[config.mk]
export PLATFORM = ihp-sg13g2
export DESIGN_NAME = disp_scan_ctrl
export DESIGN_NICKNAME = d
export VERILOG_FILES = /design/src/rtl/disp_pkg.sv /design/src/rtl/disp_scan_ctrl_dec.sv /design/src/rtl/disp_scan_ctrl.sv
export SDC_FILE = /design/constraint.sdc
export NUM_CORES = 1
export LEC_CHECK = 0
export BUFFER_PORTS_ARGS = -buffer_cell sg13g2_buf_2
export CAP_MARGIN = 20
export CORE_AREA = 20 20 159 162
export CTS_CLUSTER_SIZE = 5
export DETAILED_ROUTE_END_ITERATION = 6
export DIE_AREA = 0 0 179 182
export SYNTH_ARGS = -nofsm -noshare
export SYNTH_HDL_FRONTEND = slang
export SYNTH_SLANG_ARGS = --single-unit
[constraint.sdc]
create_clock -name clk -period 1.5 [get_ports clk]
set_input_delay 0.15 -clock clk [delete_from_list [all_inputs] [get_ports clk]]
set_output_delay 0.15 -clock clk [all_outputs]
set_load 0.03 [all_outputs]
[src/rtl/disp_pkg.sv]
// disp_pkg: shared digit indices, scan FSM states and segment constants for the display scanner.
package disp_pkg;
    localparam logic [2:0] DIG_H    = 3'd7;
    localparam logic [2:0] DIG_MIN1 = 3'd6;
    localparam logic [2:0] DIG_MIN0 = 3'd5;
    localparam logic [2:0] DIG_S1   = 3'd4;
    localparam logic [2:0] DIG_S0   = 3'd3;
    localparam logic [2:0] DIG_MS2  = 3'd2;
    localparam logic [2:0] DIG_MS1  = 3'd1;
    localparam logic [2:0] DIG_MS0  = 3'd0;
    typedef enum logic [1:0] {ST_IDLE, ST_LATCH, ST_BLANK, ST_DRIVE} state_t;
    localparam logic [6:0] SEG_BLANK = 7'h7F;
    localparam logic [6:0] SEG_DASH  = 7'h3F;
    localparam logic [7:0] DP_MASK   = 8'b1010_1000;
endpackage

[src/rtl/disp_scan_ctrl_dec.sv]
// bcd7seg_dec: BCD digit to active-low seven-segment pattern (g..a), dash for invalid codes.
module bcd7seg_dec
    import disp_pkg::*;
(
    input  logic [3:0] i_bcd,
    output logic [6:0] o_seg_n
);
    always_comb begin
        case (i_bcd)
            4'd0:    o_seg_n = 7'h40;
            4'd1:    o_seg_n = 7'h79;
            4'd2:    o_seg_n = 7'h24;
            4'd3:    o_seg_n = 7'h30;
            4'd4:    o_seg_n = 7'h19;
            4'd5:    o_seg_n = 7'h12;
            4'd6:    o_seg_n = 7'h02;
            4'd7:    o_seg_n = 7'h78;
            4'd8:    o_seg_n = 7'h00;
            4'd9:    o_seg_n = 7'h10;
            default: o_seg_n = SEG_DASH;
        endcase
    end
endmodule

[src/rtl/disp_scan_ctrl.sv]
// disp_scan_ctrl: 8-digit multiplexed seven-segment scanner with per-frame snapshot and blanking gap.
// Optional leading-zero blanking of digits 7..4 when DISP_LZB_EN is defined.
module disp_scan_ctrl
    import disp_pkg::*;
#(
    parameter int SCAN_DIV  = 50000,
    parameter int BLANK_CYC = 16
)(
    input  logic       clk,
    input  logic       rst_n,
    input  logic       en,
    input  logic       freeze,
    input  logic [3:0] bcd_h,
    input  logic [3:0] bcd_min_1,
    input  logic [3:0] bcd_min_0,
    input  logic [3:0] bcd_s_1,
    input  logic [3:0] bcd_s_0,
    input  logic [3:0] bcd_ms_2,
    input  logic [3:0] bcd_ms_1,
    input  logic [3:0] bcd_ms_0,
    output logic [6:0] seg_n,
    output logic       dp_n,
    output logic [7:0] an_n,
    output logic       frame_start
);
    localparam int CW = $clog2(SCAN_DIV);
    localparam logic [CW-1:0] BLANK_LAST = CW'(BLANK_CYC - 1);
    localparam logic [CW-1:0] DRIVE_LAST = CW'(SCAN_DIV - BLANK_CYC - 1);

    state_t          r_state;
    logic [CW-1:0]   r_cnt;
    logic [2:0]      r_idx;
    logic [7:0][3:0] r_snap;
    logic            r_en_q;

    logic [7:0][3:0] w_live;
    logic [7:0][3:0] w_snap_nx;
    logic [2:0]      w_idx_nx;
    logic [6:0]      w_seg_dec;
    logic [6:0]      w_seg_nx;
    logic            w_last;

    assign w_live    = {bcd_h, bcd_min_1, bcd_min_0, bcd_s_1, bcd_s_0, bcd_ms_2, bcd_ms_1, bcd_ms_0};
    // The first blank slot must already show the freshly latched digit, so decode the incoming snapshot.
    assign w_snap_nx = (r_state == ST_LATCH && !freeze) ? w_live : r_snap;
    assign w_idx_nx  = (r_state == ST_LATCH) ? DIG_H : r_idx - 3'd1;
    assign w_last    = r_cnt == ((r_state == ST_BLANK) ? BLANK_LAST : DRIVE_LAST);

    bcd7seg_dec u_dec (
        .i_bcd   (w_snap_nx[w_idx_nx]),
        .o_seg_n (w_seg_dec)
    );

`ifdef DISP_LZB_EN
    logic [7:0] w_lz;
    always_comb begin
        w_lz      = '0;
        w_lz[7]   = w_snap_nx[7] == 4'd0;
        w_lz[6]   = w_lz[7] && w_snap_nx[6] == 4'd0;
        w_lz[5]   = w_lz[6] && w_snap_nx[5] == 4'd0;
        w_lz[4]   = w_lz[5] && w_snap_nx[4] == 4'd0;
    end
    assign w_seg_nx = w_lz[w_idx_nx] ? SEG_BLANK : w_seg_dec;
`else
    assign w_seg_nx = w_seg_dec;
`endif

    always_ff @(posedge clk or negedge rst_n) begin
        if (!rst_n) begin
            r_state     <= ST_IDLE;
            r_cnt       <= '0;
            r_idx       <= DIG_H;
            r_snap      <= '0;
            r_en_q      <= 1'b0;
            seg_n       <= SEG_BLANK;
            dp_n        <= 1'b1;
            an_n        <= 8'hFF;
            frame_start <= 1'b0;
        end else if (!en) begin
            r_state     <= ST_IDLE;
            r_cnt       <= '0;
            r_en_q      <= 1'b0;
            seg_n       <= SEG_BLANK;
            dp_n        <= 1'b1;
            an_n        <= 8'hFF;
            frame_start <= 1'b0;
        end else begin
            r_en_q      <= 1'b1;
            r_cnt       <= r_cnt + 1'b1;
            frame_start <= 1'b0;
            case (r_state)
                ST_IDLE: if (r_en_q) begin
                    r_state     <= ST_LATCH;
                    r_cnt       <= '0;
                    frame_start <= 1'b1;
                end
                ST_LATCH: begin
                    r_state <= ST_BLANK;
                    r_cnt   <= '0;
                    r_snap  <= w_snap_nx;
                    r_idx   <= w_idx_nx;
                    seg_n   <= w_seg_nx;
                    dp_n    <= ~DP_MASK[w_idx_nx];
                    an_n    <= 8'hFF;
                end
                ST_BLANK: if (w_last) begin
                    r_state <= ST_DRIVE;
                    r_cnt   <= '0;
                    an_n    <= ~(8'b1 << r_idx);
                end
                ST_DRIVE: if (w_last) begin
                    r_cnt <= '0;
                    an_n  <= 8'hFF;
                    if (r_idx == DIG_MS0) begin
                        r_state     <= ST_LATCH;
                        frame_start <= 1'b1;
                        seg_n       <= SEG_BLANK;
                        dp_n        <= 1'b1;
                    end else begin
                        r_state <= ST_BLANK;
                        r_idx   <= w_idx_nx;
                        seg_n   <= w_seg_nx;
                        dp_n    <= ~DP_MASK[w_idx_nx];
                    end
                end
                default: r_state <= ST_IDLE;
            endcase
        end
    end
endmodule

[ihp-sg13g2_excerpts/config.mk]
# From ihp-sg13g2/config.mk (excerpt)
# A value set with ?= is a default, which the design's own settings replace.
export DONT_USE_CELLS += \
sg13g2_lgcp_1 \
sg13g2_sighold \
sg13g2_slgcp_1 \
sg13g2_dfrbp_2
export CORE_MARGIN ?= 17.5
export PLACE_DENSITY ?= 0.65
export MIN_ROUTING_LAYER    ?= Metal2
export MAX_ROUTING_LAYER    ?= Metal5
[ihp-sg13g2_excerpts/tech.lef]
# From ihp-sg13g2/lef/sg13g2_tech.lef (excerpt)
LAYER Metal1
  TYPE ROUTING ;
  DIRECTION HORIZONTAL ;
  PITCH 0.42 ;
  WIDTH 0.16 ;
END Metal1
LAYER Metal2
  TYPE ROUTING ;
  DIRECTION VERTICAL ;
  PITCH 0.48 ;
  WIDTH 0.20 ;
END Metal2
LAYER Metal3
  TYPE ROUTING ;
  DIRECTION HORIZONTAL ;
  PITCH 0.42 ;
  WIDTH 0.20 ;
END Metal3
LAYER Metal4
  TYPE ROUTING ;
  DIRECTION VERTICAL ;
  PITCH 0.48 ;
  WIDTH 0.20 ;
END Metal4
LAYER Metal5
  TYPE ROUTING ;
  DIRECTION HORIZONTAL ;
  PITCH 0.42 ;
  WIDTH 0.20 ;
END Metal5
# From ihp-sg13g2/lef/sg13g2_stdcell.lef (excerpt)
SITE CoreSite
  CLASS CORE ;
  SIZE 0.48 BY 3.78 ;
END CoreSite
[ihp-sg13g2_excerpts/setRC.tcl]
# From ihp-sg13g2/setRC.tcl (excerpt)
# Resistance in kohm and capacitance in pF, per um of wire. Final timing uses extracted values instead.
set_layer_rc -layer Metal2 -resistance 2.53519E-03 -capacitance 1.69121E-04
set_layer_rc -layer Metal3 -resistance 1.54329E-03 -capacitance 1.82832E-04
set_layer_rc -layer Metal4 -resistance 6.31424E-04 -capacitance 1.66454E-04
set_layer_rc -layer Metal5 -resistance 6.84051E-04 -capacitance 8.57431E-05
set_wire_rc -signal -resistance 2.07259E-03 -capacitance 1.73072E-04
set_wire_rc -clock -resistance 2.48603E-03 -capacitance 1.44812E-04
[ihp-sg13g2_excerpts/cells.lib]
/* An excerpt, not the whole library; the values are those that the flow read. It holds, for a
   selection of cell families, the type with the most total area after synthesis of the first run.
   Some cells of the worst setup path after layout of the first run are included. Some of that
   path's arcs have their delay table, in full. Other cells, attributes and tables are omitted. */
/* ihp-sg13g2/lib/sg13g2_stdcell_typ_1p20V_25C.lib */
library (sg13g2_stdcell_typ_1p20V_25C) {
  delay_model : table_lookup;
  capacitive_load_unit (1,pf);
  leakage_power_unit : "1pW";
  time_unit : "1ns";
  voltage_unit : "1V";
  input_threshold_pct_fall : 50;
  input_threshold_pct_rise : 50;
  nom_temperature : 25;
  nom_voltage : 1.2;
  output_threshold_pct_fall : 50;
  output_threshold_pct_rise : 50;
  slew_lower_threshold_pct_fall : 20;
  slew_lower_threshold_pct_rise : 20;
  slew_upper_threshold_pct_fall : 80;
  slew_upper_threshold_pct_rise : 80;
  operating_conditions (sg13g2_stdcell_typ_1p20V_25C) {
    process : 1;
    temperature : 25;
    voltage : 1.2;
  }
  lu_table_template (TIMING_DELAY_7x7ds1) {
    variable_1 : input_net_transition;
    variable_2 : total_output_net_capacitance;
  }
  cell (sg13g2_dfrbpq_1) {
    area : 48.9888;
    cell_leakage_power : 510.516;
    pin (Q) {
      direction : "output";
      function : "IQ";
    }
    pin (CLK) {
      direction : "input";
      capacitance : 0.00276968;
    }
    pin (D) {
      direction : "input";
      capacitance : 0.00141962;
    }
    pin (RESET_B) {
      direction : "input";
      capacitance : 0.00508666;
    }
    ff (IQ,IQN) {
      clear : "RESET_B'";
      clocked_on : "CLK";
      next_state : "D";
    }
  }
  cell (sg13g2_dfrbpq_2) {
    area : 50.8032;
    pin (Q) {
      direction : "output";
      function : "IQ";
      timing () {
        related_pin : "CLK";
        timing_sense : non_unate;
        timing_type : rising_edge;
        cell_rise (TIMING_DELAY_7x7ds1) {
          index_1 ("0.0186, 0.0966, 0.174, 0.3294, 0.6408, 1.263, 2.5074");
          index_2 ("0.001, 0.0468, 0.078, 0.1296, 0.216, 0.36, 0.6");
          values ( \
            "0.167479, 0.239245, 0.282804, 0.354412, 0.474129, 0.673521, 1.006", \
            "0.205028, 0.276785, 0.320311, 0.392013, 0.511729, 0.711206, 1.04357", \
            "0.230715, 0.302456, 0.345941, 0.417511, 0.537241, 0.736556, 1.0695", \
            "0.269105, 0.340814, 0.384362, 0.455974, 0.575667, 0.774967, 1.10725", \
            "0.3243, 0.396061, 0.439583, 0.511148, 0.630938, 0.830225, 1.16242", \
            "0.400433, 0.47233, 0.515871, 0.587529, 0.707205, 0.906748, 1.23883", \
            "0.502744, 0.575123, 0.618683, 0.690349, 0.810033, 1.00941, 1.34157" \
          );
        }
      }
    }
    pin (CLK) {
      direction : "input";
      capacitance : 0.00277906;
    }
    pin (D) {
      direction : "input";
      capacitance : 0.00142328;
    }
    pin (RESET_B) {
      direction : "input";
      capacitance : 0.00513072;
    }
    ff (IQ,IQN) {
      clear : "RESET_B'";
      clocked_on : "CLK";
      next_state : "D";
    }
  }
  cell (sg13g2_mux2_1) {
    area : 18.144;
    cell_leakage_power : 246.339;
    pin (X) {
      direction : "output";
      function : "(!S*A0)+(S*A1)";
    }
    pin (A0) {
      direction : "input";
      capacitance : 0.00278055;
    }
    pin (A1) {
      direction : "input";
      capacitance : 0.00288461;
    }
    pin (S) {
      direction : "input";
      capacitance : 0.00505031;
    }
  }
  cell (sg13g2_mux4_1) {
    area : 38.1024;
    pin (X) {
      direction : "output";
      function : "(A0*(!S0*!S1))+(A1*(S0*!S1))+(A2*(!S0*S1))+(A3*(S0*S1))";
      timing () {
        related_pin : "A2";
        timing_sense : positive_unate;
        timing_type : combinational;
        cell_fall (TIMING_DELAY_7x7ds1) {
          index_1 ("0.0186, 0.0966, 0.174, 0.3294, 0.6408, 1.263, 2.5074");
          index_2 ("0.001, 0.0234, 0.039, 0.0648, 0.108, 0.18, 0.3");
          values ( \
            "0.169884, 0.250933, 0.290518, 0.351305, 0.448405, 0.608069, 0.873406", \
            "0.201829, 0.282889, 0.322916, 0.383259, 0.48058, 0.640507, 0.905618", \
            "0.227137, 0.308401, 0.348543, 0.40936, 0.506572, 0.666273, 0.931593", \
            "0.26871, 0.352597, 0.393311, 0.454309, 0.551826, 0.71173, 0.977068", \
            "0.330393, 0.419352, 0.461079, 0.523465, 0.621845, 0.782009, 1.04729", \
            "0.414134, 0.513587, 0.557748, 0.622727, 0.72157, 0.882173, 1.14754", \
            "0.521825, 0.639629, 0.688975, 0.756961, 0.860346, 1.02188, 1.28795" \
          );
        }
      }
    }
    pin (A0) {
      direction : "input";
      capacitance : 0.0027824;
    }
    pin (A1) {
      direction : "input";
      capacitance : 0.00275974;
    }
    pin (A2) {
      direction : "input";
      capacitance : 0.00278105;
    }
    pin (A3) {
      direction : "input";
      capacitance : 0.00284281;
    }
    pin (S0) {
      direction : "input";
      capacitance : 0.00824878;
    }
    pin (S1) {
      direction : "input";
      capacitance : 0.00501805;
    }
  }
  cell (sg13g2_nor2_1) {
    area : 7.2576;
    cell_leakage_power : 82.9235;
    pin (Y) {
      direction : "output";
      function : "!(A+B)";
    }
    pin (A) {
      direction : "input";
      capacitance : 0.00304068;
    }
    pin (B) {
      direction : "input";
      capacitance : 0.00291906;
    }
  }
  cell (sg13g2_o21ai_1) {
    area : 9.072;
    pin (Y) {
      direction : "output";
      function : "!((A1+A2)*B1)";
      timing () {
        related_pin : "A2";
        timing_sense : negative_unate;
        timing_type : combinational;
        cell_rise (TIMING_DELAY_7x7ds1) {
          index_1 ("0.0186, 0.0966, 0.174, 0.3294, 0.6408, 1.263, 2.5074");
          index_2 ("0.001, 0.0234, 0.039, 0.0648, 0.108, 0.18, 0.3");
          values ( \
            "0.0584838, 0.216364, 0.323736, 0.501108, 0.797254, 1.29094, 2.11355", \
            "0.0878974, 0.251992, 0.359716, 0.537206, 0.834034, 1.32767, 2.1505", \
            "0.108542, 0.286795, 0.394957, 0.572486, 0.869307, 1.3633, 2.186", \
            "0.138326, 0.351492, 0.466028, 0.646014, 0.942668, 1.43697, 2.25916", \
            "0.182284, 0.454787, 0.590403, 0.787454, 1.09313, 1.58775, 2.4096", \
            "0.246029, 0.602823, 0.773941, 1.01491, 1.36082, 1.8818, 2.7062", \
            "0.341258, 0.812032, 1.03885, 1.34698, 1.78162, 2.39048, 3.28783" \
          );
        }
      }
    }
    pin (A1) {
      direction : "input";
      capacitance : 0.00337155;
    }
    pin (A2) {
      direction : "input";
      capacitance : 0.0033406;
    }
    pin (B1) {
      direction : "input";
      capacitance : 0.00320963;
    }
  }
}
* Word level (Yosys, flattened, before mapping) *
Memories as Yosys holds them, arrays and structs flattened.
Cells that the tools add are included.

cells by class
  $lt $le $gt $ge = 1
  add/subtract/negate cells = 2
  bitwise operators = 2
  reductions and logical operators = 11
  equality and inequality tests = 11
  shift-type cells = 1
  muxes and demuxes = 37

operator list
  operator                                                    number
  two-way mux 16 bit                                          4
  case mux 16 bit (3 select lines)                            1
  two-way mux 32 bit                                          1
  two-way mux 8 bit                                           3
  case mux 8 bit (3 select lines)                             1
  two-way mux 7 bit                                           3
  adder 16 x 1 -> 16 bit, second input constant               1
  == test 16 bit                                              1
  case mux 7 bit (2 select lines)                             1
  binary-select mux 4 bit (select 3 bit)                      1
  two-way mux 2 bit                                           5
  two-way mux 1 bit                                           9
  two-way mux 3 bit                                           3
  inequality test 3 bit, second input constant                3
  NOT 8 bit                                                   1
  case mux 2 bit (4 select lines)                             1
  << shifter 1 x 3 -> 8 bit, first input constant             1
  case mux 3 bit (2 select lines)                             1
  AND reduction 3 bit                                         2
  == test 2 bit, second input constant                        2
  less-than comparator 3 x 4 -> 1 bit, second input constant  1
  two-way mux 4 bit                                           1
  inequality test 2 bit, second input constant                2
  inequality test 4 x 1 -> 1 bit, second input constant       1
  other kinds (13)                                            15

storage, ports and cells
  output and inout port bits = 17
  bits in registers = 71
  memory bits (read-only) = 120
  input port bits = 36
  memories kept = 2

memory list
  name             depth  bits a word  read ports  clocked after memory_dff  wr ports  RTL line                 RTL
  (no name shown)  16     7            1           0                         0         disp_scan_ctrl_dec.sv:9  case (i_bcd)
  (no name shown)  8      1            1           0                         0         disp_scan_ctrl.sv:123    dp_n <= ~DP_MASK[w_idx_nx];

* Logic depth before layout (Yosys ltp) *
Gate-level depths: netlist of the first run.
An unclocked memory read counts as a cell.

  depth after elaboration = 10
  depth in mapped cells = 10
  mapped depth without buffers = 7

* Cells and area by module *
A second synthesis of the first run with hierarchy kept.

unflattened totals
  cells, all modules = 370
  area total of the unflattened synthesis = 6773.1 µm²

by module, submodules not included
  module          area an instance (µm²)  seq. area each (µm²)  cells each  instances
  disp_scan_ctrl  6579.0                  3478.2                349         1
  bcd7seg_dec     194.1                   0.0                   21          1

* Worst setup path after synthesis of the first run *
Ideal clock, no wire load.

  path type = flip-flop to flip-flop
  start = register r_idx[2]
  end = register seg_n[1]
  slack = 0.159 ns
  setup time = 0.117 ns
  stages on the path, launching flop included = 11
  clock period less this slack = 1.341 ns
  arrival time = 1.225 ns
  path buffers = 3
  cell sequence = dfrbpq_1 -> buf_4 -> buf_4 -> mux2_1 -> mux4_1 -> o21ai_1 -> buf_2 -> nand2b_1 -> a21oi_1 -> nor3_1 -> a21o_1

on the way
  longest elaborated chain between the ends = 9

RTL lines
  element                                  RTL line               RTL
  start: declaration                       disp_scan_ctrl.sv:32   logic [2:0] r_idx;
  start signal: assignment                 disp_scan_ctrl.sv:101  r_idx <= w_idx_nx;
  start signal: assignment                 disp_scan_ctrl.sv:121  r_idx <= w_idx_nx;
  subtractor 3 x 1 -> 3 bit                disp_scan_ctrl.sv:46   assign w_idx_nx = (r_state == ST_LATCH) ? DIG_H : r_idx - 3'd1;
  two-way mux 3 bit                        disp_scan_ctrl.sv:46
  binary-select mux 4 bit (select 3 bit)   disp_scan_ctrl.sv:50   .i_bcd (w_snap_nx[w_idx_nx]),
  two-way mux 4 bit (implied by the code)  disp_scan_ctrl.sv:50
  memory (16 x 7 bit)                      n/a
  two-way mux 7 bit                        disp_scan_ctrl.sv:114  if (r_idx == DIG_MS0) begin
  two-way mux 7 bit                        disp_scan_ctrl.sv:111  ST_DRIVE: if (w_last) begin
  case mux 7 bit (2 select lines) (*)      disp_scan_ctrl.sv:91   case (r_state)
  two-way mux 7 bit (*)                    disp_scan_ctrl.sv:79   end else if (!en) begin
  end signal: assignment                   disp_scan_ctrl.sv:102  seg_n <= w_seg_nx;
  end signal: assignment                   disp_scan_ctrl.sv:122  seg_n <= w_seg_nx;
  end: declaration                         disp_scan_ctrl.sv:21   output logic [6:0] seg_n,

Every way passes the cells marked *; elsewhere a longest branch is shown, timed or not. The select of a mux whose other input is x is not followed.
A chain may end at the register's enable or synchronous reset.

* Worst setup path in the final report of the first run *
Same ends and word-level chain as after synthesis.

* Cells and area after synthesis of the first run, for the excerpt's cell types *
cells by type
  cell type                      number  area of all instances (µm²)
  dfrbpq_1                       71      3478.2
  mux2_1                         45      816.5
  nor2_1                         29      210.5
  o21ai_1                        23      208.7
  mux4_1                         4       152.4
  types not in the excerpt (29)  174     1739.9
  total                          346     6606.1

* Slew, load and delay along the final worst setup path of the first run *
Loads are pin plus wire capacitance. Wire resistance can move a delay away from a plain table lookup.

start of the path
  path type = flip-flop to flip-flop
  launch clock arrival = 0.2863 ns

arc by arc
  cell type  timing arc  edges       input wire delay (ns)  slew at the input (ns)  fanout  output load (pF)  arc delay (ns)  arrival at the output (ns)
  dfrbpq_2   CLK->Q      rise->rise  0.0000                 0.0274                  6       0.0355            0.2256          0.5119
  buf_4      A->X        rise->rise  0.0001                 0.0825                  5       0.0313            0.1300          0.6420
  mux2_1     S->X        rise->fall  0.0002                 0.0482                  1       0.0071            0.1694          0.8116
  mux4_1     A2->X       fall->fall  0.0001                 0.0456                  1       0.0058            0.1984          1.0101
  o21ai_1    A2->Y       fall->rise  0.0001                 0.0460                  1       0.0080            0.1185          1.1286
  buf_2      A->X        rise->rise  0.0001                 0.1128                  7       0.0294            0.1426          1.2714
  nand2b_1   A_N->Y      rise->rise  0.0004                 0.0709                  1       0.0053            0.0870          1.3588
  a21oi_1    A2->Y       rise->fall  0.0000                 0.0431                  1       0.0065            0.0765          1.4354
  nor3_1     C->Y        fall->rise  0.0001                 0.0584                  1       0.0036            0.0915          1.5270
  a21o_1     B1->X       rise->rise  0.0000                 0.0886                  1       0.0020            0.0865          1.6136

end of the path
  arrival time = 1.6136 ns
  required time = 1.6793 ns
  slack = 0.0658 ns

==> run metrics, run 1 <==
status finished with violations; violated checks max-fanout violations; Peak VDD IR 0.0328 V; GRT Total Usage 5.03%; Max Clk Rate between 0.6 and 0.7 GHz; CP cell instances buf_4 -> mux2_1 -> mux4_1 -> o21ai_1 -> buf_2 -> nand2b_1 -> a21oi_1 -> nor3_1 -> a21o_1; post-synthesis sequential area ratio 52.7%; vias 2685; period utilization between 90% and 100%; dominant cells by area after synthesis dfrbpq_1 (53%), mux2_1 (12%), nor2_1 (3.2%), o21ai_1 (3.2%), nand2_1 (2.6%); final net count 489; Worst R2R End seg_n[1]$_DFFE_PN1P_; Hold Crit Class primary input to register; initial DRC count approximately 140; critical path capture point type register; wire length of the first global-routing pass approximately 18000 um; DRT Wirelength 11600 um; Crit path largest cell delay between 200 and 250 ps; PD cells between 900 and 1000 nW/um^2; Post-Synthesis Cells 346; Clock Tree Buf Depth 2; max_slew headroom between 80% and 90%; worst reg2reg startpoint r_idx[2]$_DFFE_PN1P_; Power, Total ~8 mW; DR WL Metal3 5110 um; Synth area leader dfrbpq_1; max-cap viol count 0; CORE AREA about 19000 sq um; total grt overflow 0; R2R setup slack 70 ps; Tap Cells 0; Clock Tree Root buf_8; vias in the first global route about 2900; Yosys cell types 34; Die Y 182 um; vias per cell 5.84; Die Footprint ~33000 sq um; # rows 36; remaining antenna violation count after routing 0; Yosys top cell area share between 50% and 60%; area grow syn2layout 22.6%; hold worst-path end r_snap[17]$_DFFE_PN0P_; Layout fillers about 1100; Metal4 routed WL 193 um; fin util between 40% and 50%; Critical Path Start Type register; antenna fix cells 0; Slew @ Worst Pin approximately 260 ps; I/O pin cnt 53; initial antenna violation count 0; CP required about 1700 ps; CP max-delay cell dfrbpq_2; Final GP Congestion around 0.52; Worst Path Arrival 1610 ps; WL Metal2 6330 um; Yosys Warn Count 1; crit path kind register to register; final hold viol count 0; Placement Cell Area just over 7000 sq um; TritonCTS clock tree done; ratio of cells with drive above 1 in the final layout about a fifth; max-fanout violation count 1; Hold Crit Start bcd_s_1[1]; crit path time final between 1000 and 1500 ps; synthesized area between 6000 and 7000 sq um; Clock Sink Count just over 70; CTS H-tree depth 4; Post-route DRC 0; flops & latches, synth 71; clock slew at reported path FFs approximately 30 ps; Syn Area/Cell ~19 sq um; RSZ-0062 raised after global routing no; Setup-failing EPs final 0; hpwl dp about 9100 um; DR WL/cell ~25 um; Fin Clk Skew between 8 and 9 ps; fin area 8100 sq um; first drt pass iteration count 4; Num CTS Buffers 17; Reg2Reg Depth 9; Post-synth top flop dfrbpq_1; largest net degree at the start of global routing 17; Hold Path Depth 2; CP bufs+invs 2; maximum fanout along the worst path 7; Pleak 728 nW; syn_nets ~380; Skew-Pair Late Insertion Delay around 290 ps; Final Max Slew Viols 0; number of I/O port buffers between 50 and 60; die width approximately 180 um; family with the most delay on the worst path multiplexers; Initial Util roughly a third
[Yosys cell counts, drive strengths merged, types with 3 or more instances]
library cell / instances
a21oi: 11
dfrbpq: 71
xor2: 6
a22oi: 3
inv: 22
nor4: 4
mux4: 4
o21ai: 23
mux2: 49
nor3: 15
a21o: 8
xnor2: 9
nor2: 30
and2: 9
nand4: 4
buf: 19
nand3: 10
nor2b: 6
nand2b: 11
nand2: 24
[layer usage]
metal	part of all wire, %	track usage [%]
Metal4	1.7	0.0409
Metal5	0	0
Metal2	54	12.5
Metal3	44	8.05
[cell type report]
type                    count  area (sq um)  share of cell area [%]
clock buffers              17           749                    9.25
clock inverters             9          49.0                   0.605
inverters                  22           120                    1.48
multi-input cells         234          2790                    34.5
flip-flops and latches     71          3480                    43.0
repair buffers            107           905                    11.2
[worst max path at each step]
stage,start,end,slack (ps),cells past startpoint
floorplan,r_idx[2]$_DFFE_PN1P_,seg_n[1]$_DFFE_PN1P_,160,10
global placement,r_idx[2]$_DFFE_PN1P_,seg_n[1]$_DFFE_PN1P_,30,9
detailed placement,r_idx[2]$_DFFE_PN1P_,seg_n[1]$_DFFE_PN1P_,-30,9
CTS,r_idx[2]$_DFFE_PN1P_,seg_n[1]$_DFFE_PN1P_,10,9
global route,r_idx[2]$_DFFE_PN1P_,seg_n[1]$_DFFE_PN1P_,4,9
finish,r_idx[2]$_DFFE_PN1P_,seg_n[1]$_DFFE_PN1P_,70,9
[flip-flops by register name, indices dropped and copies added, names as in the netlist]
register / cells
an_n: 8
frame_start: 1
r_idx: 3
r_state: 2
r_snap: 32
r_en_q: 1
dp_n: 1
seg_n: 7
r_cnt: 16
[stage by stage]
step | hold slack, ps | instances | setup slack [ps] | TNS (ps)
2_1_floorplan | 182 | 346 | 159 | 0
3_3_place_gp | 277 | 432 | 32.8 | 0
3_5_place_dp | 276 | 432 | -28.8 | -43.8
4_1_cts | 36.9 | 458 | 9.93 | 0
5_1_grt | 39.5 | 460 | 3.94 | 0
6_report | 55.1 | 460 | 65.7 | 0
[logic make-up (layout without fill, tap and decap cells)]
group                     after synthesis  count (layout)  share of synthesized area [%]
AOI/OAI and AO/OA                      47              47                           7.22
xor gates and xnor gates               15              15                           3.30
buffers and inverters                  41             155                           5.14
DFF                                    71              71                           52.7
muxes                                  53              53                           15.9
and+or+nand+nor                       119             119                           15.8
[placed cells by master, fill, tap and decap left out, types with 6 or more instances in the layout]
master	instances
dfrbpq_1	69
buf_2	59
mux2_1	45
buf_1	45
inv_1	31
nor2_1	29
nand2_1	24
o21ai_1	23
buf_16	16
nor3_1	14
nand2b_1	11
nand3_1	10
a21oi_1	10
and2_1	9
xnor2_1	9
a21o_1	8
xor2_1	6
[repair_timing]
item / in CTS / in global routing
setup buffers: 0 / 2
pin swaps: 0 / 1
hold buffers: 0 / 0
endpoints found under the setup margin: 2 / 8
gates resized for setup: 1 / 5
[report_power, final]
| group | switching, mW | internal (mW) | total, mW |
|---|---|---|---|
| registers | 0.267 | 3.38 | 3.65 |
| logic | 0.971 | 1.01 | 1.98 |
| clock network | 0.654 | 1.61 | 2.26 |
| total | 1.89 | 6.00 | 7.89 |
Note: power is estimated with default switching activity, not from simulation.
==> inputs of run 2 (changes only) <==
- BUFFER_PORTS_ARGS: -buffer_cell sg13g2_buf_2 -> unset
- DONT_BUFFER_PORTS: unset -> 1
==> run 2 against run 1 <==
Cell area decreased by 0.56%. Die area unchanged. Largest cell class unchanged. Sequential cell count unchanged. Non-clock buffer count decreased by 38. The run ends with negative hold slack, max-fanout violations unresolved. Core utilization decreased by 0.24 points. Global-route usage decreased by 0.064 points.
==> run metrics, run 2 (same netlist as run 1, synthesis figures left out) <==
remaining antenna violation count after routing 0 (unchanged); status finished with violations; DRT Wirelength 11800 um (+1.3%); largest net degree at the start of global routing 72 (+55); number of I/O port buffers 0 (-100%); PD cells 969 nW/um^2 (-0.56%); GRT Total Usage 4.97% (-0.064 points); vias per cell 6.27 (+7.3%); R2R setup slack 90 ps (+20 ps); CTS H-tree depth 4 (unchanged); Die Y 182 um (unchanged); total grt overflow 0 (unchanged); Clock Tree Root buf_8; commonest non-fill, non-tap cells in the layout dfrbpq_1 (69), mux2_1 (45), dlygate4sd3_1 (36), inv_1 (31), nor2_1 (29); Max Clk Rate 0.709 GHz (+1.7%); Fin Clk Skew 6.66 ps (-2.23 ps); violated checks negative hold slack, max-fanout violations; period utilization 94.0% (-1.6 points); Top Registers r_snap x32, r_cnt x16, an_n x8; Post-route DRC 0 (unchanged); crit path time final 1410 ps (-23.9 ps); final hold viol count 39 (+39); fin util 42.7% (-0.24 points); hpwl dp 8380 um (-7.9%); initial DRC count 88 (-35%); CORE AREA 18900 sq um (unchanged); Clock Tree Buf Depth 2 (unchanged); Critical Path Start Type register; max_slew headroom 72.2% (-18 points); Final GP Congestion 0.509 (-2.2%); Initial Util 35.0% (unchanged); Skew-Pair Late Insertion Delay 290 ps (about the same); RSZ-0062 raised after global routing no; final setup margin 89.7 ps (+23.9 ps); Pleak 737 nW (+1.3%); wire length of the first global-routing pass 18300 um (-1.3%); max-fanout violation count 2 (+1); final net count 451 (-7.8%); I/O pin cnt 53 (unchanged); Slew @ Worst Pin 697 ps (+442 ps); Num CTS Buffers 17 (unchanged); hold_ws -26.4 ps (-81.5 ps); initial antenna violation count 0 (unchanged); vias 2644 (-1.5%); DR WL/cell 27.9 um (+10%); crit path kind register to register; vias in the first global route 2770 (-3.7%); max FFs per register 32 (unchanged); Layout fillers 1110 (-1.5%); maximum fanout along the worst path 7 (unchanged); pre-CTS setup slack 88.0 ps (+117 ps); first drt pass iteration count 4 (unchanged); Reg2Reg Depth 8 (-1); Power, Total 7.80 mW (-1.1%); Setup-failing EPs final 0 (unchanged); clock slew at reported path FFs 30 ps (about the same); max-cap viol count 0 (unchanged); Hold Crit Class primary input to async pin; TritonCTS clock tree done; ratio of cells with drive above 1 in the final layout 8.77% (-11 points); commonest non-fill, non-tap cell in the layout dfrbpq_1; die width 179 um (unchanged); Reg area 3480 sq um (unchanged); Die Footprint 32600 sq um (unchanged); area grow syn2layout 21.9%; CP required 1670 ps (about the same); Biggest register r_snap; Clock Sink Count 71 (unchanged); antenna fix cells 0 (unchanged); Worst Path Arrival 1580 ps (-30 ps); critical path capture point type register; Peak VDD IR 0.160 V (+390%); area occupied by multi-input gates 2790 sq um (unchanged); # rows 36 (unchanged); Sum Neg Setup Slack 0 ps (unchanged); Final Max Slew Viols 0 (unchanged); Tap Cells 0 (unchanged)
-- run 2: cell count changes in the layout (fill, tap and decap cells not counted), sizes merged --
cell,change
buf,-74
dlygate4sd3,+36
-- run 2: worst paths after layout --
kind | endpoint | from
max | an_n[5]$_DFFE_PN1P_ | r_cnt[1]$_DFF_PN0_
min | r_snap[10]$_DFFE_PN0P_ | rst_n
max reg2reg | an_n[5]$_DFFE_PN1P_ | r_cnt[1]$_DFF_PN0_
min reg2reg | seg_n[4]$_DFFE_PN1P_ | seg_n[4]$_DFFE_PN1P_
max in group asynchronous | r_cnt[9]$_DFF_PN0_ | rst_n
min in group clk | frame_start$_DFF_PN0_ | en
-- run 2: what timing repair did --
item                       4_1_cts  5_1_grt
setup buffers                    0        4
hold endpoints to repair        33       26
hold buffers                    33        3
resized for setup                0        5
setup endpoints to repair        0        9
-- run 2: final cells by class --
class	instances	area share, %
clock buffers	17	9.31
clock inverters	9	0.608
inverters	22	1.49
multi-input cells	234	34.7
flip-flops and latches	71	43.2
repair buffers	69	10.7
-- run 2: layer usage --
metal / GRT usage, % / wire [um] / part of all wire (%) / up-vias
Metal5: 0 / 7 / 0.059 / -
Metal4: 0.0545 / 311 / 2.6 / 2
Metal3: 8.05 / 5170 / 44 / 58
Metal2: 12.2 / 6290 / 53 / 1191
Metal1: - / - / - / 1393
-- run 2: per-stage QoR --
stage          cells  area, sq um
2_1_floorplan    346         6610
3_3_place_gp     356         6630
3_5_place_dp     356         6630
4_1_cts          415         7970
5_1_grt          422         8050
6_report         422         8050
-- run 2: critical path, stage by stage, from the launching register on --
cell	delay, ps
dfrbpq_1	220
and4_2	220
nand3_1	140
buf_1	100
buf_1	80
o21ai_1	130
nor2b_1	120
buf_2	140
mux2_2	150
-- run 2: where the power goes --
group          total, mW  internal [mW]  switching (mW)
Combinational       1.91          0.973           0.941
Clock               2.25           1.61           0.640
Sequential          3.64           3.38           0.259
